==> config.mk <==
export PLATFORM = ihp-sg13g2
export DESIGN_NAME = jam_search
export DESIGN_NICKNAME = d
export VERILOG_FILES = /design/src/rtl/jam_pkg.sv /design/src/rtl/jam_perm_next.sv /design/src/rtl/jam_search.sv
export SDC_FILE = /design/constraint.sdc
export NUM_CORES = 1
export LEC_CHECK = 0
export ABC_CLOCK_PERIOD_IN_PS = 3550
export BUFFER_PORTS_ARGS = -buffer_cell sg13g2_buf_2
export CAP_MARGIN = 20
export CORE_UTILIZATION = 50
export CTS_CLUSTER_SIZE = 4
export DETAILED_ROUTE_END_ITERATION = 7
export GPL_TIMING_DRIVEN = 0
export PLACE_DENSITY = 0.69
export SLEW_MARGIN = 5
export SYNTH_ARGS = -nofsm -noshare
export SYNTH_HDL_FRONTEND = slang
export SYNTH_SLANG_ARGS = --single-unit
==> constraint.sdc <==
create_clock -name CLK -period 3.55 [get_ports CLK]
set_clock_uncertainty 0.1 [all_clocks]
set_input_delay 0.355 -clock CLK [delete_from_list [all_inputs] [get_ports CLK]]
set_output_delay 0.355 -clock CLK [all_outputs]
set_load 0.005 [all_outputs]
==> src/rtl/jam_pkg.sv <==
// Shared types and width helpers for the exhaustive job-assignment solver.
// Width helpers are constant functions so they can size ports.
package jam_pkg;

    typedef enum logic [1:0] {
        IDLE   = 2'd0,
        SCAN   = 2'd1,
        UPDATE = 2'd2,
        DONE   = 2'd3
    } jam_state_t;

    function automatic int clog2(input int value);
        int r;
        r = 0;
        while ((1 << r) < value) r++;
        return r;
    endfunction

    function automatic int idx_width(input int n);
        return (clog2(n) < 1) ? 1 : clog2(n);
    endfunction

    // N costs of at most 2^cost_w-1 always fit, strictly below all-ones.
    function automatic int sum_width(input int n, input int cost_w);
        return cost_w + clog2(n);
    endfunction

endpackage

==> src/rtl/jam_perm_next.sv <==
// Combinational next-lexicographic-permutation step over N packed indices.
// is_last flags a strictly descending input; perm_out is then don't-care.
module jam_perm_next
    import jam_pkg::*;
#(
    parameter int N     = 8,
    parameter int IDX_W = idx_width(N)
) (
    input  logic [N*IDX_W-1:0] perm_in,
    output logic [N*IDX_W-1:0] perm_out,
    output logic               is_last
);

    logic [IDX_W-1:0] p [N];
    logic [IDX_W-1:0] q [N];
    logic [IDX_W-1:0] r [N];
    logic [IDX_W-1:0] piv_val;
    logic [IDX_W-1:0] succ_val;
    int               piv;
    int               succ;

    generate
        for (genvar gi = 0; gi < N; gi++) begin : g_pack
            assign p[gi] = perm_in[gi*IDX_W +: IDX_W];
            assign perm_out[gi*IDX_W +: IDX_W] = r[gi];
        end
    endgenerate

    always_comb begin
        is_last  = 1'b1;
        piv      = 0;
        piv_val  = '0;
        succ     = N - 1;
        succ_val = '0;
        for (int i = 0; i < N - 1; i++) begin
            if (p[i] < p[i+1]) begin
                is_last = 1'b0;
                piv     = i;
            end
        end
        for (int i = 0; i < N; i++) begin
            if (i == piv) piv_val = p[i];
        end
        // The suffix is descending, so the rightmost greater element is the smallest one.
        for (int i = 0; i < N; i++) begin
            if (i > piv && p[i] > piv_val) succ = i;
        end
        for (int i = 0; i < N; i++) begin
            if (i == succ) succ_val = p[i];
        end
        for (int i = 0; i < N; i++) begin
            if (i == piv)       q[i] = succ_val;
            else if (i == succ) q[i] = piv_val;
            else                q[i] = p[i];
        end
        for (int i = 0; i < N; i++) begin
            r[i] = q[i];
            if (i > piv) begin
                for (int s = 0; s < N; s++) begin
                    if (s == N + piv - i) r[i] = q[s];
                end
            end
        end
    end

endmodule

==> src/rtl/jam_search.sv <==
// Exhaustive N x N assignment search: walks all permutations in lexicographic
// order, summing external costs, and keeps min total, match count and first best.
module jam_search
    import jam_pkg::*;
#(
    parameter  int N      = 8,
    parameter  int COST_W = 7,
    parameter  int MC_W   = 16,
    localparam int IDX_W  = idx_width(N),
    localparam int SUM_W  = sum_width(N, COST_W)
) (
    input  logic                 CLK,
    input  logic                 RST_N,
    input  logic                 Start,
    output logic [IDX_W-1:0]     W,
    output logic [IDX_W-1:0]     J,
    input  logic [COST_W-1:0]    Cost,
    output logic [MC_W-1:0]      MatchCount,
    output logic [SUM_W-1:0]     MinCost,
    output logic [N*IDX_W-1:0]   BestPerm,
    output logic                 Busy,
    output logic                 Valid
);

    function automatic logic [N*IDX_W-1:0] identity_perm();
        logic [N*IDX_W-1:0] v;
        v = '0;
        for (int i = 0; i < N; i++) v[i*IDX_W +: IDX_W] = IDX_W'(i);
        return v;
    endfunction

    localparam logic [N*IDX_W-1:0] IDENT  = identity_perm();
    localparam logic [IDX_W-1:0]   K_LAST = IDX_W'(N - 1);

    jam_state_t         state_reg, state_next;
    logic [IDX_W-1:0]   k_reg, k_next;
    logic [IDX_W-1:0]   w_reg, w_next;
    logic [IDX_W-1:0]   j_reg, j_next;
    logic [N*IDX_W-1:0] perm_reg, perm_next;
    logic [N*IDX_W-1:0] best_reg, best_next;
    logic [SUM_W-1:0]   sum_reg, sum_next;
    logic [SUM_W-1:0]   min_reg, min_next;
    logic [MC_W-1:0]    cnt_reg, cnt_next;
    logic [N*IDX_W-1:0] perm_succ;
    logic               perm_last;
    logic [IDX_W-1:0]   perm_arr [N];

    generate
        for (genvar gi = 0; gi < N; gi++) begin : g_perm_arr
            assign perm_arr[gi] = perm_reg[gi*IDX_W +: IDX_W];
        end
    endgenerate

    jam_perm_next #(
        .N     (N),
        .IDX_W (IDX_W)
    ) u_perm_next (
        .perm_in  (perm_reg),
        .perm_out (perm_succ),
        .is_last  (perm_last)
    );

    always_ff @(posedge CLK or negedge RST_N) begin
        if (!RST_N) begin
            state_reg <= IDLE;
            k_reg     <= '0;
            w_reg     <= '0;
            j_reg     <= '0;
            perm_reg  <= IDENT;
            best_reg  <= '0;
            sum_reg   <= '0;
            min_reg   <= '1;
            cnt_reg   <= '0;
        end else begin
            state_reg <= state_next;
            k_reg     <= k_next;
            w_reg     <= w_next;
            j_reg     <= j_next;
            perm_reg  <= perm_next;
            best_reg  <= best_next;
            sum_reg   <= sum_next;
            min_reg   <= min_next;
            cnt_reg   <= cnt_next;
        end
    end

    always_comb begin
        state_next = state_reg;
        k_next     = k_reg;
        w_next     = w_reg;
        j_next     = j_reg;
        perm_next  = perm_reg;
        best_next  = best_reg;
        sum_next   = sum_reg;
        min_next   = min_reg;
        cnt_next   = cnt_reg;
        case (state_reg)
            IDLE: begin
                if (Start) begin
                    state_next = SCAN;
                    perm_next  = IDENT;
                    sum_next   = '0;
                    min_next   = '1;
                    cnt_next   = '0;
                    k_next     = '0;
                    w_next     = '0;
                    j_next     = '0;
                end
            end
            SCAN: begin
                sum_next = sum_reg + SUM_W'(Cost);
                if (k_reg == K_LAST) begin
                    state_next = UPDATE;
                    w_next     = '0;
                    j_next     = '0;
                end else begin
                    // W/J are registered, so present the next worker's job one cycle ahead.
                    k_next = k_reg + IDX_W'(1);
                    w_next = k_reg + IDX_W'(1);
                    j_next = '0;
                    for (int i = 0; i < N; i++) begin
                        if (i == int'(k_reg) + 1) j_next = perm_arr[i];
                    end
                end
            end
            UPDATE: begin
                if (sum_reg < min_reg) begin
                    min_next  = sum_reg;
                    cnt_next  = MC_W'(1);
                    best_next = perm_reg;
                end else if (sum_reg == min_reg && cnt_reg != '1) begin
                    cnt_next = cnt_reg + MC_W'(1);
                end
                sum_next = '0;
                if (perm_last) begin
                    state_next = DONE;
                end else begin
                    state_next = SCAN;
                    perm_next  = perm_succ;
                    k_next     = '0;
                    w_next     = '0;
                    j_next     = perm_succ[IDX_W-1:0];
                end
            end
            DONE: begin
                state_next = IDLE;
            end
            default: begin
                state_next = IDLE;
            end
        endcase
    end

    assign W          = w_reg;
    assign J          = j_reg;
    assign MatchCount = cnt_reg;
    assign MinCost    = min_reg;
    assign BestPerm   = best_reg;
    assign Busy       = (state_reg == SCAN) || (state_reg == UPDATE);
    assign Valid      = (state_reg == DONE);

endmodule

Word level (Yosys, flattened, before mapping)
Index checks and enable logic that the tools add are counted.

storage, ports and cells
  bits in writable memories = 0
  logic and storage cells = 322
  memories = 0
  output and inout port bits = 58
  flip-flop bits (word level) = 95
  ROM bits = 0
  bits in latches = 0

operators by class
  reduce and logical (&&, ||, !) cells = 31
  $add $sub $neg = 12
  shifts and indexed selects = 0
  bitwise operators = 0
  $mul = 0
  div/mod/pow operators = 0
  $lt $le $gt $ge = 24
  equal/unequal tests = 89
  mux-type cells = 157

operators by type and width
  operator                 number
  $eq A4 B32 Y1 const A    35
  $eq A3 B32 Y1 const A    18
  $mux W3                  128
  $logic_not A32 Y1        10
  $eq A2 B32 Y1 const A    9
  $sub A32 B4 Y32 const B  4
  $sub A32 B3 Y32 const B  2
  $mux W16                 3
  $mux W24                 2
  $pmux W24 S2             1
  $pmux W16 S2             1
  $sub A32 B2 Y32 const B  1
  $mux W10                 3
  $pmux W10 S3             1
  $pmux W3 S3              3
  $eq A3 B3 Y1 const A     8
  $gt A3 B3 Y1             8
  $lt A3 B3 Y1             7
  $pmux W10 S2             1
  $add A16 B1 Y16 const B  1
  $ne A16 B16 Y1 const B   1
  $eq A2 B3 Y1 const A     4
  $gt A3 B3 Y1 const A     4
  $reduce_and A3 Y1        4
  other kinds (25)         54

Longest topological paths before layout
Gate-level depths: netlist (run 1).

  depth after elaboration = 47
  gate-level depth with buffers = 22
  gate-level depth less buffers = 14

Hierarchy
A second synthesis (run 1) with hierarchy kept.

second synthesis, totals
  cells, all modules = 1046
  area, all modules = 14036.4 um^2

by module, submodules not included
  module         area an instance (um^2)  instances  sequential area each (um^2)  cells each
  jam_search     9112.8                   1          4653.9                       548
  jam_perm_next  4923.6                   1          0.0                          498

Worst setup path after synthesis (run 1)
No wires, ideal clock.

  path kind = reg-to-reg
  from = register perm_reg[21]
  to = register perm_reg[15]
  cell stages (with the launch flop) = 21
  data arrival time = 2.578 ns
  path buffers = 6
  slack = 0.756 ns
  cells stage by stage = dfrbpq_1 buf_8 o21ai_1 a221oi_1 nor2b_2 buf_8 nor4_2 a22oi_1 and3_2 buf_8 or2_1 a221oi_1 buf_2 nand3b_1 a221oi_1 buf_2 mux2_1 buf_2 a21o_1 nor4_1 or3_1

on the way
  longest elaborated chain between the ends = 42
  elaborated cells on any way between the ends = 106

RTL lines
  element                   line                                      source
  start: declaration        jam_search.sv:39                          logic [N*IDX_W-1:0] perm_reg, perm_next;
  start signal: assignment  jam_search.sv:79                          perm_reg <= perm_next;
  $lt A3 B3 Y1              jam_perm_next.sv:36                       if (p[i] < p[i+1]) begin
  $mux W3                   jam_perm_next.sv:36
  $logic_not A32 Y1         jam_perm_next.sv:42, jam_perm_next.sv:52
  $mux W3 (8 in a row)      jam_perm_next.sv:42                       if (i == piv) piv_val = p[i];
  $gt A3 B3 Y1              jam_perm_next.sv:46                       if (i > piv && p[i] > piv_val) succ = i;
  $logic_and A1 B1 Y1       jam_perm_next.sv:46
  $mux W3 (8 in a row)      jam_perm_next.sv:46
  $logic_not A32 Y1         jam_perm_next.sv:49, jam_perm_next.sv:53
  $mux W3 (8 in a row)      jam_perm_next.sv:49                       if (i == succ) succ_val = p[i];
  $mux W3                   jam_perm_next.sv:52                       if (i == piv) q[i] = succ_val;
  $mux W3 (8 in a row)      jam_perm_next.sv:60                       if (s == N + piv - i) r[i] = q[s];
  $mux W3                   jam_perm_next.sv:58                       if (i > piv) begin
  $mux W24                  jam_search.sv:135                         if (perm_last) begin
  $pmux W24 S2              jam_search.sv:97                          case (state_reg)

Parallel ways exist; a longest one is shown, timed or not. The select of a mux whose other input is x is not followed.
A chain may end at the register's enable or synchronous reset.

Worst setup path in the final report (run 1)
  from = register perm_reg[4]
  to = register perm_reg[16]

on the way
  longest elaborated chain between the ends = 47
  elaborated cells on any way between the ends = 118

RTL lines
  element               line
  $lt A3 B3 Y1          jam_perm_next.sv:36
  $mux W1               jam_perm_next.sv:36
  $mux W2 (2 in a row)  jam_perm_next.sv:36
  $mux W3 (3 in a row)  jam_perm_next.sv:36
  $logic_not A32 Y1     jam_perm_next.sv:42, jam_perm_next.sv:52
  $mux W3 (8 in a row)  jam_perm_next.sv:42
  $gt A3 B3 Y1          jam_perm_next.sv:46
  $logic_and A1 B1 Y1   jam_perm_next.sv:46
  $mux W3 (8 in a row)  jam_perm_next.sv:46
  $logic_not A32 Y1     jam_perm_next.sv:49, jam_perm_next.sv:53
  $mux W3 (8 in a row)  jam_perm_next.sv:49
  $mux W3               jam_perm_next.sv:52
  $mux W3 (8 in a row)  jam_perm_next.sv:60
  $mux W3               jam_perm_next.sv:58
  $mux W24              jam_search.sv:135
  $pmux W24 S2          jam_search.sv:97

Parallel ways exist; a longest one is shown, timed or not. The select of a mux whose other input is x is not followed.

==> flow_summary.json, run 1 <==
{
  "worst-path-buf-inv": 12,
  "crit_path_end_kind": "flip-flop",
  "dieHeight_um": 199.4,
  "insertion_delay_ns": 0.31,
  "synthesis.nets": 1019,
  "setup_ws_ns": 0.04044,
  "cts_buffers": 17,
  "grt_pass1_vias": 7956,
  "die_area_mm2": 0.03976,
  "wl_per_cell_um": 31.25,
  "cp_slowest_cell": "mux2_2",
  "cp.depth": 26,
  "cp_common_cell": "buf_1",
  "fin_util": 0.6011,
  "pre_cts_ws_ns": -0.5266,
  "hold_depth": 3,
  "vias": 8513,
  "synth_area_leaders": "dfrbpq_1 34%, o21ai_1 9.4%, nand2_1 7.3%",
  "gp_congestion": 0.6088,
  "pin_count": 68,
  "multi_input_area_mm2": 0.007617,
  "synthToLayoutAreaGrowth_pct": 18.32,
  "grt_usage": 0.1253,
  "overflow": 0,
  "crit_family": "buffers and inverters",
  "die_w_um": 199.4,
  "r2r_cells": 26,
  "h-tree-depth": 4,
  "cts_buffer_depth": 2,
  "ir_drop_mv": 6.920,
  "yosys_warnings": 1,
  "clkTransAtPathRegs_ns": 0.03,
  "yosysUniqueCellTypes": 38,
  "syn_inst": 1009,
  "insertedDiodeCount": 0,
  "initial_core_util": 0.5080,
  "finalCritPeriodShare": 0.9886,
  "start_kind": "flip-flop",
  "drcViolationCount": 0,
  "crit_type": "reg -> reg",
  "detail_route.vias_per_cell": 7.024,
  "cp.arrival_ns": 3.55,
  "fp-row-count": 43,
  "fin_crit_ns": 3.510,
  "cts_hold_buf": 0,
  "max_freq_mhz": 284.9,
  "tap_cells": 0,
  "seq_area_mm2": 0.004656,
  "numClockSinks": 95,
  "first_pass_iters": 5,
  "synth_top_area_frac": 0.3444,
  "drv_slew": 0,
  "status": "finished, violations left",
  "cp_slowest_stage_delay_ns": 0.21,
  "grt_max_degree": 17,
  "fillers": 1499,
  "port_buffers": 67,
  "setup_viol_count_final": 0,
  "max_cap_violations": 0,
  "core_area_mm2": 0.02660,
  "syn_area_mm2": 0.01352,
  "relSlewSlack": 0.8295,
  "hp-class": "in -> reg",
  "cts_tree": "built",
  "violations": "fanout limit",
  "dpl.hpwl_um": 29320,
  "leakage_nw": 748.6,
  "ys_seq_area_frac": 0.3444,
  "cp_max_fo": 8,
  "drive_above_1_share": 0.1568,
  "clockRootBuffer": "buf_8",
  "synth_seq_cells": 95,
  "worstPathRequired_ns": 3.59,
  "nets": 1223,
  "initialDrtViolationCount": 801,
  "finalHoldViolCount": 0,
  "wl_um": 37880,
  "p_per_area_mw_per_mm2": 247.8,
  "ant_nets": 0,
  "synth_top_area_cell": "dfrbpq_1",
  "drv_fanout": 1,
  "avgSynthCellArea_um2": 13.39,
  "antenna_found_initial": 0,
  "worst_pin_slew_ns": 0.4276,
  "grt_pass1_wl_um": 56650
}
[through the flow]
step | hold WS, ns | TNS, ns | instances | area (um2) | power, mW
floorplan | 0.1700 | 0 | 1009 | 13520 | 2.544
global placement | 0.1716 | 0 | 1076 | 14120 | 2.878
detailed placement | 0.1769 | -9.745 | 1149 | 14650 | 2.932
CTS | 0.1142 | 0 | 1190 | 15660 | 3.951
global route | 0.1249 | -0.04650 | 1212 | 15990 | 4.153
finish | 0.1499 | 0 | 1212 | 15990 | 3.963
[layout make-up]
cell class                      instances  share of cell area
Sequential cell                        95              0.2911
Multi-Input combinational cell        759              0.4763
Clock inverter                          1           0.0003404
Timing Repair Buffer                  186              0.1018
Clock buffer                           17             0.04686
Buffer                                106             0.06683
Inverter                               48             0.01679
[routing by layer]
layer	up-vias	global-route usage	wire, um
Metal5	-	0.0009786	194
Metal2	3880	0.3065	17040
Metal3	580	0.1943	16240
Metal4	29	0.01205	4398
Metal1	4024	-	-
[worst min-delay path, delay by kind of cell]
kind | cells | cell delay, ns
buf+inv | 1 | 0.08
compound gates | 1 | 0.05
simple gates | 1 | 0.04
[cells in the mapped netlist, drive strengths merged]
library cell  number
nand3             36
dfrbpq            95
or3                5
nand2b            28
a22oi             43
nor2              65
mux2              31
and3               9
nand3b             5
a221oi            37
or2               15
a21o              28
nand4             15
xnor2              7
a21oi             69
and2              20
and4               7
nor3              26
xor2               9
nor4               9
o21ai            140
buf              107
mux4               1
or4                2
inv               48
nor2b             14
nand2            138
[logic make-up after synthesis]
kind of cell | after synthesis | share of synthesized area
compound gates | 317 | 0.2421
xor+xnor | 16 | 0.01719
buf+inv | 155 | 0.09774
flops | 95 | 0.3444
mux | 32 | 0.04444
simple gates | 394 | 0.2542
[cells in the final DEF, fill, tap and decap left out, types with 9 or more instances in the layout]
master,n
a21o_1,27
a21oi_1,62
a221oi_1,37
a22oi_1,43
and2_1,19
buf_1,154
buf_16,16
buf_2,103
buf_4,20
buf_8,16
dfrbpq_1,94
inv_1,45
mux2_1,30
nand2_1,135
nand2b_1,26
nand3_1,36
nand4_1,15
nor2_1,62
nor2b_1,11
nor3_1,22
o21ai_1,140
or2_1,15
xor2_1,9
[what timing repair did]
action	CTS	global route
hold endpoints to repair	0	0
resized for setup	15	40
endpoints found under the setup margin	27	27
setup buffers	23	23
pin swaps	14	26
[final timing paths]
check	start	endpoint	slack, ns
worst max-delay path	perm_reg[4]$_DFFE_PN0P_	perm_reg[16]$_DFFE_PN0P_	0.04
worst min-delay path	Cost[0]	sum_reg[0]$_DFFE_PN0P_	0.15
worst max register to register	perm_reg[4]$_DFFE_PN0P_	perm_reg[16]$_DFFE_PN0P_	0.04
worst min register to register	BestPerm[7]$_DFFE_PN0P_	BestPerm[7]$_DFFE_PN0P_	0.18
max in group asynchronous	RST_N	MatchCount[10]$_DFFE_PN0P_	2.34
min in group asynchronous	RST_N	perm_reg[12]$_DFFE_PN0P_	0.33
[report_power, final]
group          internal (mW)  switching (mW)
sequential              1.77          0.0791
clock                  0.676           0.321
combinational          0.463           0.651
total                   2.91            1.05
Power figures use the tool's default switching activity.
==> run 2, diff against run 1 <==
- ABC_CLOCK_PERIOD_IN_PS: 3550 -> 3000
- PLACE_DENSITY: 0.69 -> 0.72
- clock period: 3.55 -> 3 ns (I/O delays scaled with it)
==> run 2 against run 1 <==
  * The flow finishes with violations (fanout limit, setup timing)
  * Via count up 13%
  * Cell count up 10%
  * Power up 22%
  * Register-to-register slack worse by 0.45 ns
  * Largest power group unchanged
  * Largest cell class unchanged
==> flow_summary.json, run 2 (synthesized netlist as in run 1, its figures left out) <==
{
  "cts_buffers": 17,
  "rsz0062_at_grt": "true",
  "finalHoldViolCount": 0,
  "stdcell_area_mm2": 0.01757,
  "wl_um": 42450,
  "p_clk_frac": 0.244,
  "dieHeight_um": 199.4,
  "max_freq_mhz": 293.1,
  "placed_cell_area_mm2": 0.01465,
  "cp_max_fo": 8,
  "total_power_mw": 4.828,
  "vias": 9593,
  "relSlewSlack": 0.8456,
  "tap_cells": 0,
  "drive_above_1_share": 0.1877,
  "power.internal_mw": 3.521,
  "hp-class": "in -> reg",
  "die_w_um": 199.4,
  "grt_usage": 0.1394,
  "die_area_mm2": 0.03976,
  "setup_viol_count_final": 27,
  "leakage_nw": 705.8,
  "clockRootBuffer": "buf_8",
  "combPwrFrac": 0.301,
  "fin_crit_ns": 3.411,
  "insertion_delay_ns": 0.30,
  "start_kind": "flip-flop",
  "max_cap_violations": 0,
  "cts_tree": "built",
  "cts_hold_buf": 0,
  "r2r_setup_slack_ns": -0.41,
  "grt_max_degree": 17,
  "first_pass_iters": 5,
  "p_per_area_mw_per_mm2": 274.7,
  "core_area_mm2": 0.02660,
  "netSwitchingFraction": 0.2704,
  "dpl.hpwl_um": 28750,
  "multi_input_area_mm2": 0.007708,
  "setup_ws_ns": -0.4112,
  "status": "finished, violations left",
  "ir_drop_mv": 6.919,
  "numClockSinks": 95,
  "crit_path_end_kind": "flip-flop",
  "detail_route.vias_per_cell": 7.175,
  "gp_congestion": 0.6137,
  "initialDrtViolationCount": 1111,
  "wl_per_cell_um": 31.75,
  "violations": "fanout limit, setup timing",
  "port_buffers": 67,
  "cp.arrival_ns": 3.49,
  "final_cell_mix": "245 x buf_1, 140 x o21ai_1, 128 x nand2_1",
  "synthToLayoutAreaGrowth_pct": 30.02,
  "antenna_found_initial": 0,
  "initial_core_util": 0.5080,
  "switching_power_mw": 1.306,
  "seq_area_mm2": 0.004663,
  "grt_pass1_wl_um": 63190,
  "nets": 1348,
  "worst_pin_slew_ns": 0.3872,
  "drv_slew": 0,
  "drv_fanout": 1,
  "pin_count": 68,
  "grt_pass1_vias": 8950,
  "worstPathRequired_ns": 3.08,
  "fp-row-count": 43,
  "layout_commonest_cell": "buf_1",
  "overflow": 0,
  "cts_buffer_depth": 2,
  "h-tree-depth": 4,
  "drcViolationCount": 0,
  "seq_power_share": 0.455,
  "crit_type": "reg -> reg",
  "clkTransAtPathRegs_ns": 0.03,
  "ant_nets": 0,
  "finalCritPeriodShare": 1.137,
  "insertedDiodeCount": 0,
  "fillers": 1288
}
-- run 2: final cells by class --
type	instances	share of cell area
inverter	48	0.01569
clock buffer	17	0.04264
multi-input combinational	759	0.4386
timing repair buffer	323	0.1817
clock inverter	1	0.0003098
sequential	95	0.2654
buffer	94	0.05565
-- run 2: metal layers --
layer   up-vias  share of wire  global-route usage  wire, um
Metal5        -          0.022            0.003114       930
Metal3      984           0.40              0.2040     16860
Metal2     4206           0.40              0.3365     17080
Metal1     4283              -                   -         -
Metal4      120           0.18             0.03080      7578
-- run 2: final timing paths --
kind | cells after the start | start | end
setup / recovery | 25 | perm_reg[17]$_DFFE_PN1P_ | perm_reg[20]$_DFFE_PN1P_
hold / removal | 3 | Cost[0] | sum_reg[0]$_DFFE_PN0P_
setup reg to reg | 25 | perm_reg[17]$_DFFE_PN1P_ | perm_reg[20]$_DFFE_PN1P_
hold reg to reg | 2 | BestPerm[7]$_DFFE_PN0P_ | BestPerm[7]$_DFFE_PN0P_
max in group asynchronous | 5 | RST_N | W[2]$_DFFE_PN0P_
min in group asynchronous | 2 | RST_N | perm_reg[9]$_DFFE_PN1P_
-- run 2: worst max-delay path, stage by stage, from the launching register on --
cell	delay, ns
dfrbpq_2	0.19
buf_1	0.09
nand2b_2	0.15
a21oi_2	0.10
nand4_1	0.16
buf_4	0.12
buf_16	0.08
nor3_2	0.13
a22oi_1	0.18
and3_2	0.16
buf_8	0.08
buf_16	0.07
or2_1	0.12
a221oi_1	0.14
buf_2	0.17
buf_2	0.11
nor2b_2	0.05
buf_8	0.09
nor3_2	0.20
buf_2	0.16
nand2_2	0.08
buf_2	0.09
a22oi_1	0.12
buf_2	0.14
a221oi_1	0.09
nand2b_1	0.11
-- run 2: power groups by stage --
stage | sequential (mW) | combinational [mW] | clock [mW]
2_1_floorplan | 2.19 | 0.822 | 0
3_3_place_gp | 2.21 | 1.19 | 0
3_5_place_dp | 2.21 | 1.26 | 0
4_1_cts | 2.20 | 1.37 | 1.20
5_1_grt | 2.22 | 1.59 | 1.24
6_report | 2.20 | 1.45 | 1.18
-- run 2: repair_timing --
action                     in CTS  in global routing
setup endpoints to repair      27                 27
pin swaps                      58                 48
setup buffers                 161                 32
gates resized for setup       126                 40
-- run 2: stage by stage --
| step | utilization | setup slack, ns | hold WS [ns] | instances | TNS, ns |
|---|---|---|---|---|---|
| after floorplan | - | 0.2064 | 0.1700 | 1009 | 0 |
| after global placement | 0.5309 | -0.3104 | 0.1715 | 1076 | -5.306 |
| after detailed placement | 0.5505 | -1.027 | 0.1763 | 1148 | -24.27 |
| after CTS | 0.6476 | -0.07479 | 0.09652 | 1316 | -0.3659 |
| after global routing | 0.6605 | -0.4567 | 0.1152 | 1337 | -9.627 |
| final | 0.6605 | -0.4112 | 0.1158 | 1337 | -7.367 |
